**src/rtl/xgriscv_run_ctrl.sv**
```systemverilog
// Run/halt sequencer for the xgriscv_sc core: streams a program into imem,
// holds the core in reset, lets it run, and reports how the run ended.
module xgriscv_run_ctrl #(
    parameter int                  ADDR_SIZE  = 32,
    parameter int                  IMEM_AW    = 8,
    parameter logic [ADDR_SIZE-1:0] HALT_PC   = 32'h80000078,
    parameter int                  MAX_CYCLES = 100,
    parameter int                  RESET_HOLD = 2
) (
    input  logic                 clk,
    input  logic                 rstn,
    input  logic                 start,
    input  logic                 abort,
    input  logic                 ld_valid,
    input  logic [ADDR_SIZE-1:0] ld_data,
    input  logic                 ld_last,
    output logic                 ld_ready,
    output logic                 imem_we,
    output logic [IMEM_AW-1:0]   imem_waddr,
    output logic [ADDR_SIZE-1:0] imem_wdata,
    output logic                 cpu_rstn,
    input  logic [ADDR_SIZE-1:0] cpu_pc,
    output logic                 busy,
    output logic                 done,
    output logic                 timeout,
    output logic                 ovf,
    output logic [ADDR_SIZE-1:0] final_pc,
    output logic [31:0]          cycle_count
);

    localparam logic [2:0] S_IDLE = 3'd0;
    localparam logic [2:0] S_LOAD = 3'd1;
    localparam logic [2:0] S_HOLD = 3'd2;
    localparam logic [2:0] S_RUN  = 3'd3;
    localparam logic [2:0] S_HALT = 3'd4;

    localparam int                 HOLD_W   = (RESET_HOLD > 1) ? $clog2(RESET_HOLD) : 1;
    localparam logic [HOLD_W-1:0]  HOLD_INIT = HOLD_W'(RESET_HOLD - 1);
    localparam logic [IMEM_AW-1:0] WCNT_MAX  = '1;
    localparam logic [31:0]        CYC_LIMIT = 32'(MAX_CYCLES);

    logic [2:0]           state_q, state_d;
    logic [IMEM_AW-1:0]   wcnt_q, wcnt_d;
    logic [HOLD_W-1:0]    hcnt_q, hcnt_d;
    logic                 done_q, done_d;
    logic                 timeout_q, timeout_d;
    logic                 ovf_q, ovf_d;
    logic [ADDR_SIZE-1:0] final_pc_q, final_pc_d;
    logic [31:0]          cyc_q, cyc_d;

    assign ld_ready   = (state_q == S_LOAD);
    assign imem_we    = ld_ready && ld_valid;
    assign imem_waddr = wcnt_q;
    assign imem_wdata = imem_we ? ld_data : '0;
    assign cpu_rstn   = (state_q == S_RUN);
    assign busy       = (state_q == S_LOAD) || (state_q == S_HOLD) || (state_q == S_RUN);

    assign done        = done_q;
    assign timeout     = timeout_q;
    assign ovf         = ovf_q;
    assign final_pc    = final_pc_q;
    assign cycle_count = cyc_q;

    always_comb begin
        // NOTE: every next-state signal gets a default first so no path infers a latch.
        state_d    = state_q;
        wcnt_d     = wcnt_q;
        hcnt_d     = hcnt_q;
        done_d     = done_q;
        timeout_d  = timeout_q;
        ovf_d      = ovf_q;
        final_pc_d = final_pc_q;
        cyc_d      = cyc_q;

        if (abort) begin
            state_d = S_IDLE;
        end else begin
            case (state_q)
                S_IDLE, S_HALT: begin
                    if (start) begin
                        done_d     = 1'b0;
                        timeout_d  = 1'b0;
                        ovf_d      = 1'b0;
                        cyc_d      = '0;
                        final_pc_d = '0;
                        wcnt_d     = '0;
                        state_d    = S_LOAD;
                    end
                end
                S_LOAD: begin
                    if (ld_valid) begin
                        // The word counter saturates at the top address instead of wrapping.
                        if (wcnt_q != WCNT_MAX) begin
                            wcnt_d = wcnt_q + 1'b1;
                        end
                        if (ld_last) begin
                            hcnt_d  = HOLD_INIT;
                            state_d = S_HOLD;
                        end else if (wcnt_q == WCNT_MAX) begin
                            ovf_d      = 1'b1;
                            final_pc_d = '0;
                            state_d    = S_HALT;
                        end
                    end
                end
                S_HOLD: begin
                    if (hcnt_q == '0) begin
                        state_d = S_RUN;
                    end else begin
                        hcnt_d = hcnt_q - 1'b1;
                    end
                end
                S_RUN: begin
                    cyc_d = cyc_q + 32'd1;
                    if (cpu_pc == HALT_PC) begin
                        done_d     = 1'b1;
                        final_pc_d = cpu_pc;
                        state_d    = S_HALT;
                    end else if (cyc_q + 32'd1 == CYC_LIMIT) begin
                        timeout_d  = 1'b1;
                        final_pc_d = cpu_pc;
                        state_d    = S_HALT;
                    end
                end
                default: state_d = S_IDLE;
            endcase
        end
    end

    always_ff @(posedge clk or negedge rstn) begin
        if (!rstn) begin
            state_q    <= S_IDLE;
            wcnt_q     <= '0;
            hcnt_q     <= '0;
            done_q     <= 1'b0;
            timeout_q  <= 1'b0;
            ovf_q      <= 1'b0;
            final_pc_q <= '0;
            cyc_q      <= '0;
        end else begin
            // NOTE: non-blocking assignments so every register samples the pre-edge values.
            state_q    <= state_d;
            wcnt_q     <= wcnt_d;
            hcnt_q     <= hcnt_d;
            done_q     <= done_d;
            timeout_q  <= timeout_d;
            ovf_q      <= ovf_d;
            final_pc_q <= final_pc_d;
            cyc_q      <= cyc_d;
        end
    end

endmodule

```
**config.mk**
```make
export PLATFORM = ihp-sg13g2
export DESIGN_NAME = xgriscv_run_ctrl
export DESIGN_NICKNAME = d
export VERILOG_FILES = /design/src/rtl/xgriscv_run_ctrl.sv
export SDC_FILE = /design/constraint.sdc
export NUM_CORES = 1
export LEC_CHECK = 0
export BUFFER_PORTS_ARGS = -buffer_cell sg13g2_buf_1
export CAP_MARGIN = 0
export CORE_MARGIN = 20
export CORE_UTILIZATION = 35
export DETAILED_ROUTE_END_ITERATION = 12
export GPL_TIMING_DRIVEN = 0
export PLACE_DENSITY = 0.64
export RECOVER_POWER = 25
export SLEW_MARGIN = 15
export SYNTH_ARGS = -nofsm -noshare
export SYNTH_HDL_FRONTEND = slang
export SYNTH_SLANG_ARGS = --single-unit
export TNS_END_PERCENT = 1
```
**constraint.sdc**
```tcl
create_clock -name clk -period 1.73 [get_ports clk]
set_input_delay 0.4325 -clock clk [delete_from_list [all_inputs] [get_ports clk]]
set_output_delay 0.4325 -clock clk [all_outputs]
set_load 0.05 [all_outputs]
```
Word level (Yosys, flattened, before mapping)

Cells that the tools add are included.

Output and inout port bits: 111
Input port bits: 70
Word-level logic and storage cells: 88
Register bits: 79

Reduce and logical (&&, ||, !) cells: 17
Equal/unequal tests: 23
Bitwise gates (word level): 1
Add/sub/neg operators: 3
Muxes and demuxes: 36

Operators with widths:

| cell                    | count |
|---|---|
| $mux W32                | 7 |
| $pmux W32 S3            | 1 |
| $pmux W32 S2            | 1 |
| $add A32 B1 Y32 const B | 1 |
| $eq A32 B32 Y1 const B  | 1 |
| $eq A32 B7 Y1 const B   | 1 |
| $mux W3                 | 8 |
| $mux W8                 | 3 |
| $pmux W8 S2             | 1 |
| $reduce_and A5 Y1       | 3 |
| $pmux W3 S4             | 1 |
| $mux W1                 | 10 |
| $ne A2 B2 Y1 const B    | 5 |
| $ne A3 B3 Y1 const B    | 3 |
| $add A8 B1 Y8 const B   | 1 |
| $eq A8 B8 Y1 const B    | 1 |
| $ne A2 B1 Y1 const B    | 4 |
| $ne A8 B8 Y1 const B    | 1 |
| $pmux W1 S2             | 4 |
| $reduce_and A4 Y1       | 2 |
| $reduce_and A7 Y1       | 1 |
| $eq A3 B2 Y1 const B    | 2 |
| $reduce_and A6 Y1       | 1 |
| $reduce_bool A2 Y1      | 3 |
| other kinds (13)        | 14 |

Logic depth before layout (Yosys ltp)

Gate-level depths: netlist of run 1.

Depth after elaboration: 6
Gate-level depth with buffers: 13
Depth with buffers taken out: 7

Worst setup path after synthesis of run 1

Ideal clock, no wire load.

Path kind: register to output
From: register state_q[2]
To: output port imem_wdata[22]
Stages on the path, launching flop included: 8
Buffers on the path: 3
Required time: 1297 ps
Arrival time: 1658 ps
Path slack: -360 ps
Cells stage by stage: dfrbpq_1 > buf_1 > nand2b_1 > nor2_1 > and2_1 > buf_1 > buf_1 > and2_1

Word-level cells in the longest chain between the ends: 3

RTL lines:

| what                   | line | source |
|---|---|---|
| from (decl)            | 42   | `logic [2:0] state_q, state_d;` |
| from (signal assigned) | 142  | `state_q <= state_d;` |
| $eq A3 B1 Y1           | 51   | `assign ld_ready = (state_q == S_LOAD);` |
| named net ld_ready     | 17   | `output logic ld_ready,` |
| $logic_and A1 B1 Y1    | 52   | `assign imem_we = ld_ready && ld_valid;` |
| named net imem_we      | 18   | `output logic imem_we,` |
| $mux W32               | 54   | `assign imem_wdata = imem_we ? ld_data : '0;` |
| to (decl)              | 20   | `output logic [ADDR_SIZE-1:0] imem_wdata,` |

The timed path passes the listed nets, and every way through them passes these cells.

Worst setup path in the final report of run 1

From: register cyc_q[1], in the netlist cycle_count[1]
To: register final_pc_q[25], in the netlist final_pc[25]

Word-level cells in the longest chain between the ends: 4

RTL lines:

| what                               | line | source |
|---|---|---|
| from (decl)                        | 49   | `logic [31:0] cyc_q, cyc_d;` |
| from (signal assigned)             | 149  | `cyc_q <= cyc_d;` |
| $add A32 B1 Y32                    | 119  | `end else if (cyc_q + 32'd1 == CYC_LIMIT) begin` |
| $eq A32 B7 Y1                      | 119  |  |
| $ne A3 B1 Y1 (no source line)      | n/a  |  |
| $reduce_and A7 Y1 (no source line) | n/a  |  |
| to (signal assigned)               | 148  | `final_pc_q <= final_pc_d;` |
| to (decl)                          | 48   | `logic [ADDR_SIZE-1:0] final_pc_q, final_pc_d;` |

Every way passes these cells.
A chain may end at the register's enable or synchronous reset.

==> metrics.cfg, run 1 <==
[outcome]
outcome=finished, violations left
failed_checks=fanout limit, setup timing

[clocking]
cts_made_buffers=17
path_clk_slew_ns=0.03
htreeDepth=4
cts_root_buf=buf_8
cts.sinks=79
clock_path_buffers=2
cts_tree=built
clk_latency_ns=0.30

[setup_path]
crit_top_cell=buf_8
arrival_ns=2.14
startpoint_type=register
slowest_delay_ns=0.20
crit_fanout=5
required_ns=1.91
crit_chain=and4_1, buf_8, and4_1, buf_8, buf_1, nand4_1, a22oi_1, and4_1, buf_8, o21ai_1, buf_4, buf_8, buf_2, a21o_1
critPathKind=reg -> reg
slowest_stage=and4_1
end_kind=register

[synthesis]
synth_area_um2=8430
ys_seq_elements=79
synth_top_area_frac=0.459
synth_cells=529
yosysTopAreaCell=dfrbpq_1
ys_warn_count=1
ys_seq_area_frac=0.459
synthFlopType=dfrbpq_1
synth_fp_nets=599
syn_area_per_cell_um2=15.9
synth.area.top_cells=dfrbpq_1, o21ai_1, and2_1
ys_types=30

[routing]
vias=4843
wl_mm=24.0
via_per_inst=5.97
drc=0
drtIter0Drc=314
postRouteAntennaNets=0
wl_per_cell_um=29.6
drt-pass1-iter-count=5

[finish]
nets=869
final_area_um2=12200
syn_to_final_growth_pct=44.3
n_antenna_cell=0
drive_above_1_share=0.187

[floorplanning]
start_util=0.361
coreArea_um2=23400
num_io_pins=181
die-width_um=195
die-area_um2=38100
die_h_um=195
rows=40
well_tap_count=0

[power]
power.density_nw_per_um2=522
power_uw=6350
p_leak_uw=0.803
ir_drop_mv=8.18

[sta]
period_share=1.13
clock-skew-final_ns=0.00895
drv_slew=0
rsz0062_at_grt=true
timing.final.ws_setup_ns=-0.230
relSlewSlack=0.888
fmax_mhz=510
setup_viol=50
final-hold-violation-count=0
drv_fanout=1
worst_pin_slew_ns=0.280
min_period_ns=1.96

[grt]
antenna_found_initial=0
overflow=0
track_usage=0.0830
first_global_vias=4919
grt_pass1_wl_mm=35.9
grt_max_degree=17

[placed_design]
place_hpwl_mm=18.6
detailed_place.area_um2=10100
gp_congestion=0.570
port_buffers=180

[worst_hold_path]
worstHoldPathType=reg -> reg

[flow_run]
cap_viol_max_count=0

==> metal layers <==
| metal | vias to the layer above | track usage | routed length, um |
|---|---|---|---|
| Metal1 | 2482 | - | - |
| Metal2 | 2260 | 0.214 | 13300 |
| Metal3 | 101 | 0.127 | 10200 |
| Metal4 | 0 | 0.000464 | 520 |
| Metal5 | - | 0 | 0 |
==> report_power, final <==
part | total (uW) | switching [uW] | internal [uW]
Sequential | 2610 | 37.9 | 2580
Combinational | 1640 | 890 | 752
Clock | 2090 | 625 | 1470
Total | 6350 | 1550 | 4800
==> stage by stage <==
step	utilization	hold WS [ns]	TNS (ns)	cells	setup slack (ns)
2_1_floorplan	-	0.289	-0.971	529	-0.0307
3_3_place_gp	0.420	0.272	-73.82	709	-0.874
3_5_place_dp	0.432	0.281	-28.25	748	-0.611
4_1_cts	0.505	0.292	-8.74	802	-0.234
5_1_grt	0.521	0.305	-13.57	811	-0.350
6_report	0.521	0.290	-7.11	811	-0.230
==> repair_timing <==
action	in CTS	in global routing
pin swaps	38	30
gates resized for setup	135	45
cloned	0	0
setup endpoints to repair	92	91
setup buffers	27	8
hold buffers	0	0
==> critical path: cells and delay by family (launching register included) <==
kind,cells,cell delay [ns]
buffers and inverters,7,0.64
flip-flops,1,0.19
AND/OR/NAND/NOR,4,0.69
AO/OA/AOI/OAI,3,0.32
==> layout by cell type, fill, tap and decap left out, types with 4 or more instances in the layout <==
cell type,count
dfrbpq_1,58
a221oi_1,4
nor4_1,9
nand4_1,20
nand2_1,28
buf_2,25
nor2b_1,5
nand2b_1,6
buf_1,230
xor2_1,10
o21ai_1,66
inv_1,10
and2_2,15
buf_8,51
a21oi_1,23
dfrbpq_2,21
nand3_1,19
nor2_1,38
buf_16,23
and2_1,33
nor3_1,8
and3_1,32
buf_4,6
and4_1,12
a21o_1,34
==> worst paths after layout <==
kind                                      from       endpoint  slack [ns]  cells after the start
max in group asynchronous                 rstn  imem_waddr[0]        0.59                      5
min in group asynchronous                 rstn           done        0.63                      3
worst max-delay path            cycle_count[1]   final_pc[25]       -0.23                     14
worst min-delay path                      done           done        0.29                      2
worst max register to register  cycle_count[1]   final_pc[25]       -0.23                     14
worst min register to register            done           done        0.29                      2
==> layout make-up <==
| type | instances | area [um^2] |
|---|---|---|
| fill | 1321 | 11200 |
| inverter | 9 | 49.0 |
| timing repair buffer | 256 | 2740 |
| buffer | 49 | 644 |
| clock inverter | 1 | 5.44 |
| sequential | 79 | 3910 |
| multi-input combinational | 387 | 3980 |
| clock buffer | 30 | 844 |
==> synthesized netlist by cell type (10+ instances only) <==
cell,count
a21o_1,34
a21oi_1,24
and2_1,48
and3_1,32
and4_1,14
buf_1,30
buf_2,11
buf_8,11
dfrbpq_1,79
nand2_1,29
nand3_1,19
nand4_1,20
nor2_1,40
nor4_1,10
o21ai_1,66
xor2_1,10
==> flip-flops by register name, summed over array words and instances, names as in the netlist <==
| name | count |
|---|---|
| done | 1 |
| ovf | 1 |
| cycle_count | 32 |
| imem_waddr | 8 |
| timeout | 1 |
| final_pc | 32 |
| state_q | 3 |
| hcnt_q | 1 |
==> kinds of logic (layout without fill, tap and decap cells) <==
kind of cell / Yosys count / in the layout / synth area share
simple gates: 241 / 241 / 0.278
compound gates: 131 / 131 / 0.159
flops: 79 / 79 / 0.459
buf+inv: 63 / 345 / 0.0777
xor+xnor: 13 / 13 / 0.0224
mux: 2 / 2 / 0.00430
Power figures use the tool's default switching activity.
==> inputs of run 2 (changes only) <==
--- a/config.mk
+++ b/config.mk
@@ -9,6 +9,7 @@
 export CAP_MARGIN = 0
 export CORE_MARGIN = 20
 export CORE_UTILIZATION = 35
+export CTS_BUF_LIST = sg13g2_buf_16
 export DETAILED_ROUTE_END_ITERATION = 12
 export GPL_TIMING_DRIVEN = 0
 export PLACE_DENSITY = 0.64
==> run 2 against run 1 <==
The run still ends with fanout limit, setup timing unresolved. First-iteration DRC count grew 3.8%. Cell area shrank 1.2%. Routed wire length shrank 0.50%. Combinational power shrank 4%. Die area is the same. Worst hold slack lost 0.0015 ns. Via count shrank 0.33%. Clock skew shrank 0.0010 ns. Critical endpoint is now final_pc[3]. Highest routed layer unchanged.
==> metrics.cfg, run 2 (synthesis results as in run 1) <==
[outcome]
outcome=finished, violations left
failed_checks=fanout limit, setup timing

[finish]
fin_util=0.515
syn_to_final_growth_pct=42.6
n_antenna_cell=0
nets=865
layout_commonest_cell=buf_1
drive_above_1_share=0.180
final_cell_mix=buf_1, o21ai_1, dfrbpq_1

[routing]
wl_mm=23.9
drt-pass1-iter-count=4
postRouteAntennaNets=0
vias=4827
drc=0
drtIter0Drc=326
via_per_inst=5.98
wl_per_cell_um=29.6

[sta]
drv_fanout=1
period_share=1.13
fmax_mhz=511
drv_slew=0
rsz0062_at_grt=true
min_period_ns=1.96
setup_viol=36
worst_pin_slew_ns=0.263
timing.final.ws_setup_ns=-0.226
final-hold-violation-count=0
relSlewSlack=0.895
clock-skew-final_ns=0.00791

[power]
ir_drop_mv=8.53
power.density_nw_per_um2=521
power_uw=6270
p_leak_uw=0.805

[clocking]
htreeDepth=4
clk_latency_ns=0.22
cts_tree=built
cts_root_buf=buf_16
cts_made_buffers=17
hold_buffers=0
path_clk_slew_ns=0.02
clock_path_buffers=2
cts.sinks=79

[floorplanning]
die-area_um2=38100
die-width_um=195
start_util=0.361
rows=40
well_tap_count=0
coreArea_um2=23400
num_io_pins=181
die_h_um=195

[worst_hold_path]
holdCritStartpoint=timeout
worstHoldPathType=reg -> reg

[placed_design]
gp_congestion=0.570
place_hpwl_mm=18.6
port_buffers=180

[setup_path]
slowest_delay_ns=0.20
crit_path_start=cycle_count[1]
slowest_stage=and4_1
end_kind=register
crit_chain=and4_1, buf_8, and4_1, buf_8, buf_1, nand4_1, a22oi_1, and4_1, buf_8, o21ai_1, buf_4, buf_8, buf_2, a21o_1
startpoint_type=register
crit_fanout=5
arrival_ns=2.05
critPathKind=reg -> reg
required_ns=1.83
crit_end=final_pc[3]
reg2reg_from=cycle_count[1]
timing.rr.end=final_pc[3]
crit_top_cell=buf_8
r2r_slack_ns=-0.23
rr_worst_depth=14

[grt]
overflow=0
first_global_vias=4903
grt_pass1_wl_mm=35.7
grt_max_degree=17
antenna_found_initial=0
track_usage=0.0826

[flow_run]
cap_viol_max_count=0

-- run 2: cell count changes in the layout (fill, tap and decap cells not counted) --
cell	previous run	this run
buf_1	230	218
and4_2	2	3
buf_2	25	22
and2_1	33	36
and2_2	15	12
buf_8	51	47
buf_16	23	22
and4_1	12	11
inv_1	10	23
buf_4	6	9
-- run 2: final cells by class --
class                           instances  area, um^2
Inverter                                9        49.0
Timing Repair Buffer                  251        2580
Clock buffer                           17         771
Fill cell                            1344       11300
Multi-Input combinational cell        387        3970
Clock inverter                         14        76.2
Sequential cell                        79        3910
Buffer                                 50         668
-- run 2: worst min-delay path by stage --
stage | slack [ns] | cells after the start | to
2_1_floorplan | 0.29 | 2 | hcnt_q
3_3_place_gp | 0.27 | 2 | timeout
3_5_place_dp | 0.28 | 2 | timeout
4_1_cts | 0.29 | 2 | timeout
5_1_grt | 0.31 | 2 | timeout
6_report | 0.29 | 2 | timeout
-- run 2: power by group --
part	internal, uW	switching (uW)
registers	2580	38.6
logic	699	878
clock network	1440	635
total	4720	1550
-- run 2: per-layer routing --
metal / routed length (um) / GRT usage
Metal3: 10200 / 0.127
Metal5: 0 / 0
Metal4: 690 / 0.000464
Metal2: 13000 / 0.213
-- run 2: worst max-delay path: cells and delay by family, from the launching register on --
kind / cells / cell delay [ns]
AO/OA/AOI/OAI: 3 / 0.31
AND/OR/NAND/NOR: 4 / 0.70
buffers and inverters: 7 / 0.63
flip-flops: 1 / 0.19
-- run 2: through the flow --
step	setup WS (ns)	cells	setup TNS [ns]	hold slack [ns]	instance area [um^2]
global placement	-0.874	709	-73.82	0.272	9810
floorplan	-0.0307	529	-0.971	0.289	8500
finish	-0.226	807	-6.87	0.289	12000
global route	-0.354	807	-12.09	0.314	12000
CTS	-0.249	799	-7.57	0.291	11600
detailed placement	-0.611	748	-28.25	0.281	10100
-- run 2: repair_timing --
item | CTS | global route
resized for setup | 105 | 52
pin swaps | 36 | 17
setup endpoints to repair | 91 | 90
setup buffers | 24 | 6
gates cloned | 0 | 0
==> inputs of run 3 (changes only) <==
--- a/config.mk
+++ b/config.mk
@@ -12,7 +12,6 @@
 export CTS_BUF_LIST = sg13g2_buf_16
 export DETAILED_ROUTE_END_ITERATION = 12
 export GPL_TIMING_DRIVEN = 0
-export PLACE_DENSITY = 0.64
 export RECOVER_POWER = 25
 export SLEW_MARGIN = 15
 export SYNTH_ARGS = -nofsm -noshare
==> run 3 against run 2 <==
The flow still finishes with violations (fanout limit, setup timing). Die area is the same. Power grew 2.1%. Routed wire length increased by 2.7%. First-iteration DRC count decreased by 20%. Critical path depth is the same. Worst hold slack worse by 0.0089 ns. Clock skew decreased by 0.0011 ns. Cell area up 2.2%. Final cell count grew 2.7%. Non-clock buffer count up 21. Largest cell class unchanged.
==> metrics.cfg, run 3 (synthesis results as in run 1) <==
[routing]
dr_wl_metal3_mm=10.1
wl_metal4_um=696
drt-pass1-iter-count=4
wl_per_cell_um=29.6
metal2_length_mm=13.7
via_per_inst=6.05
postRouteAntennaNets=0
drtIter0Drc=262
vias=5016
drc=0
wl_mm=24.5

[floorplanning]
die-width_um=195
well_tap_count=0
start_util=0.361
rows=40
die_h_um=195
coreArea_um2=23400
die-area_um2=38100
num_io_pins=181

[clocking]
clk_latency_ns=0.22
cts_root_buf=buf_16
cts_made_buffers=17
cts_tree=built
htreeDepth=4
path_clk_slew_ns=0.02
cts.sinks=79
clock_path_buffers=2

[finish]
fill_cells=1315
layout_commonest_cell=buf_1
n_antenna_cell=0
syn_to_final_growth_pct=45.8
drive_above_1_share=0.177
final_cell_mix=buf_1, o21ai_1, dfrbpq_1
nets=886

[outcome]
outcome=finished, violations left
failed_checks=fanout limit, setup timing

[power]
p_leak_uw=0.798
ir_drop_mv=7.37
power.density_nw_per_um2=521

[grt]
antenna_found_initial=0
first_global_vias=4932
grt_max_degree=17
track_usage=0.0834
overflow=0
grt_pass1_wl_mm=36.3

[setup_path]
arrival_ns=2.03
crit_fanout=8
critPathKind=reg -> reg
required_ns=1.83
end_kind=register
r2r_slack_ns=-0.21
startpoint_type=register

[sta]
min_period_ns=1.94
worst_pin_slew_ns=0.287
period_share=1.12
relSlewSlack=0.886
final-hold-violation-count=0
hold_slack_ns=0.280
drv_slew=0
fin_setup_tns_ns=-6.41
clock-skew-final_ns=0.00678
rsz0062_at_grt=true
setup_viol=36
drv_fanout=1
fmax_mhz=516
timing.final.ws_setup_ns=-0.208

[placed_design]
gp_congestion=0.579
place_ws_ns=-0.533
port_buffers=180
place_hpwl_mm=18.8

[worst_hold_path]
worstHoldPathType=reg -> reg

[flow_run]
cap_viol_max_count=0

## run 3: cell types whose count changed in the layout (fill, tap and decap cells not counted), moves of 2 or more
cell	delta
buf_1	+21
buf_16	+2
buf_2	-2
buf_4	-2
buf_8	+2
## run 3: final cells by class
cell class	count	area, um^2	area share
buffer	49	655	0.0533
clock buffer	17	771	0.0628
clock inverter	15	81.6	0.00665
inverter	9	49.0	0.00399
multi-input combinational	387	3990	0.325
sequential	79	3910	0.318
timing repair buffer	273	2840	0.231
## run 3: worst paths after layout
kind | from | endpoint | cells after the start
max in group asynchronous | rstn | final_pc[22] | 5
worst min-delay path | timeout | timeout | 2
worst max register to register | cycle_count[8] | final_pc[16] | 14
worst min register to register | timeout | timeout | 2
worst max-delay path | cycle_count[8] | final_pc[16] | 14
min in group asynchronous | rstn | final_pc[31] | 2
## run 3: power breakdown
group / internal [uW] / switching, uW / total, uW
Sequential: 2580 / 36.2 / 2610
Combinational: 793 / 924 / 1720
Clock: 1440 / 632 / 2070
## run 3: repair_timing
action,CTS,global route
endpoints found under the setup margin,89,83
pin swaps,44,25
resized for setup,95,70
setup buffers,33,20
hold buffers,0,0
## run 3: critical path: stages (launching register included)
cell	delay (ns)
dfrbpq_2	0.19
buf_8	0.07
and4_2	0.19
and4_1	0.20
buf_8	0.10
buf_16	0.07
nand2_2	0.04
a221oi_1	0.21
and4_1	0.23
buf_8	0.09
o21ai_1	0.06
buf_4	0.10
buf_8	0.09
buf_16	0.07
a21o_1	0.10
## run 3: per-stage QoR
| stage | utilization | cells | cell area [um^2] | total power, uW |
|---|---|---|---|---|
| floorplan | - | 529 | 8500 | 3430 |
| global placement | 0.420 | 709 | 9810 | 3740 |
| detailed placement | 0.431 | 747 | 10100 | 3800 |
| CTS | 0.497 | 808 | 11600 | 6160 |
| global route | 0.526 | 829 | 12300 | 6620 |
| finish | 0.526 | 829 | 12300 | 6400 |
## run 3: per-layer routing
layer / vias up / global-route usage / share of wire
Metal1: 2521 / - / -
Metal2: 2382 / 0.218 / 0.56
Metal3: 111 / 0.125 / 0.41
Metal4: 2 / 0.00139 / 0.028
Metal5: - / 0 / 0.00020
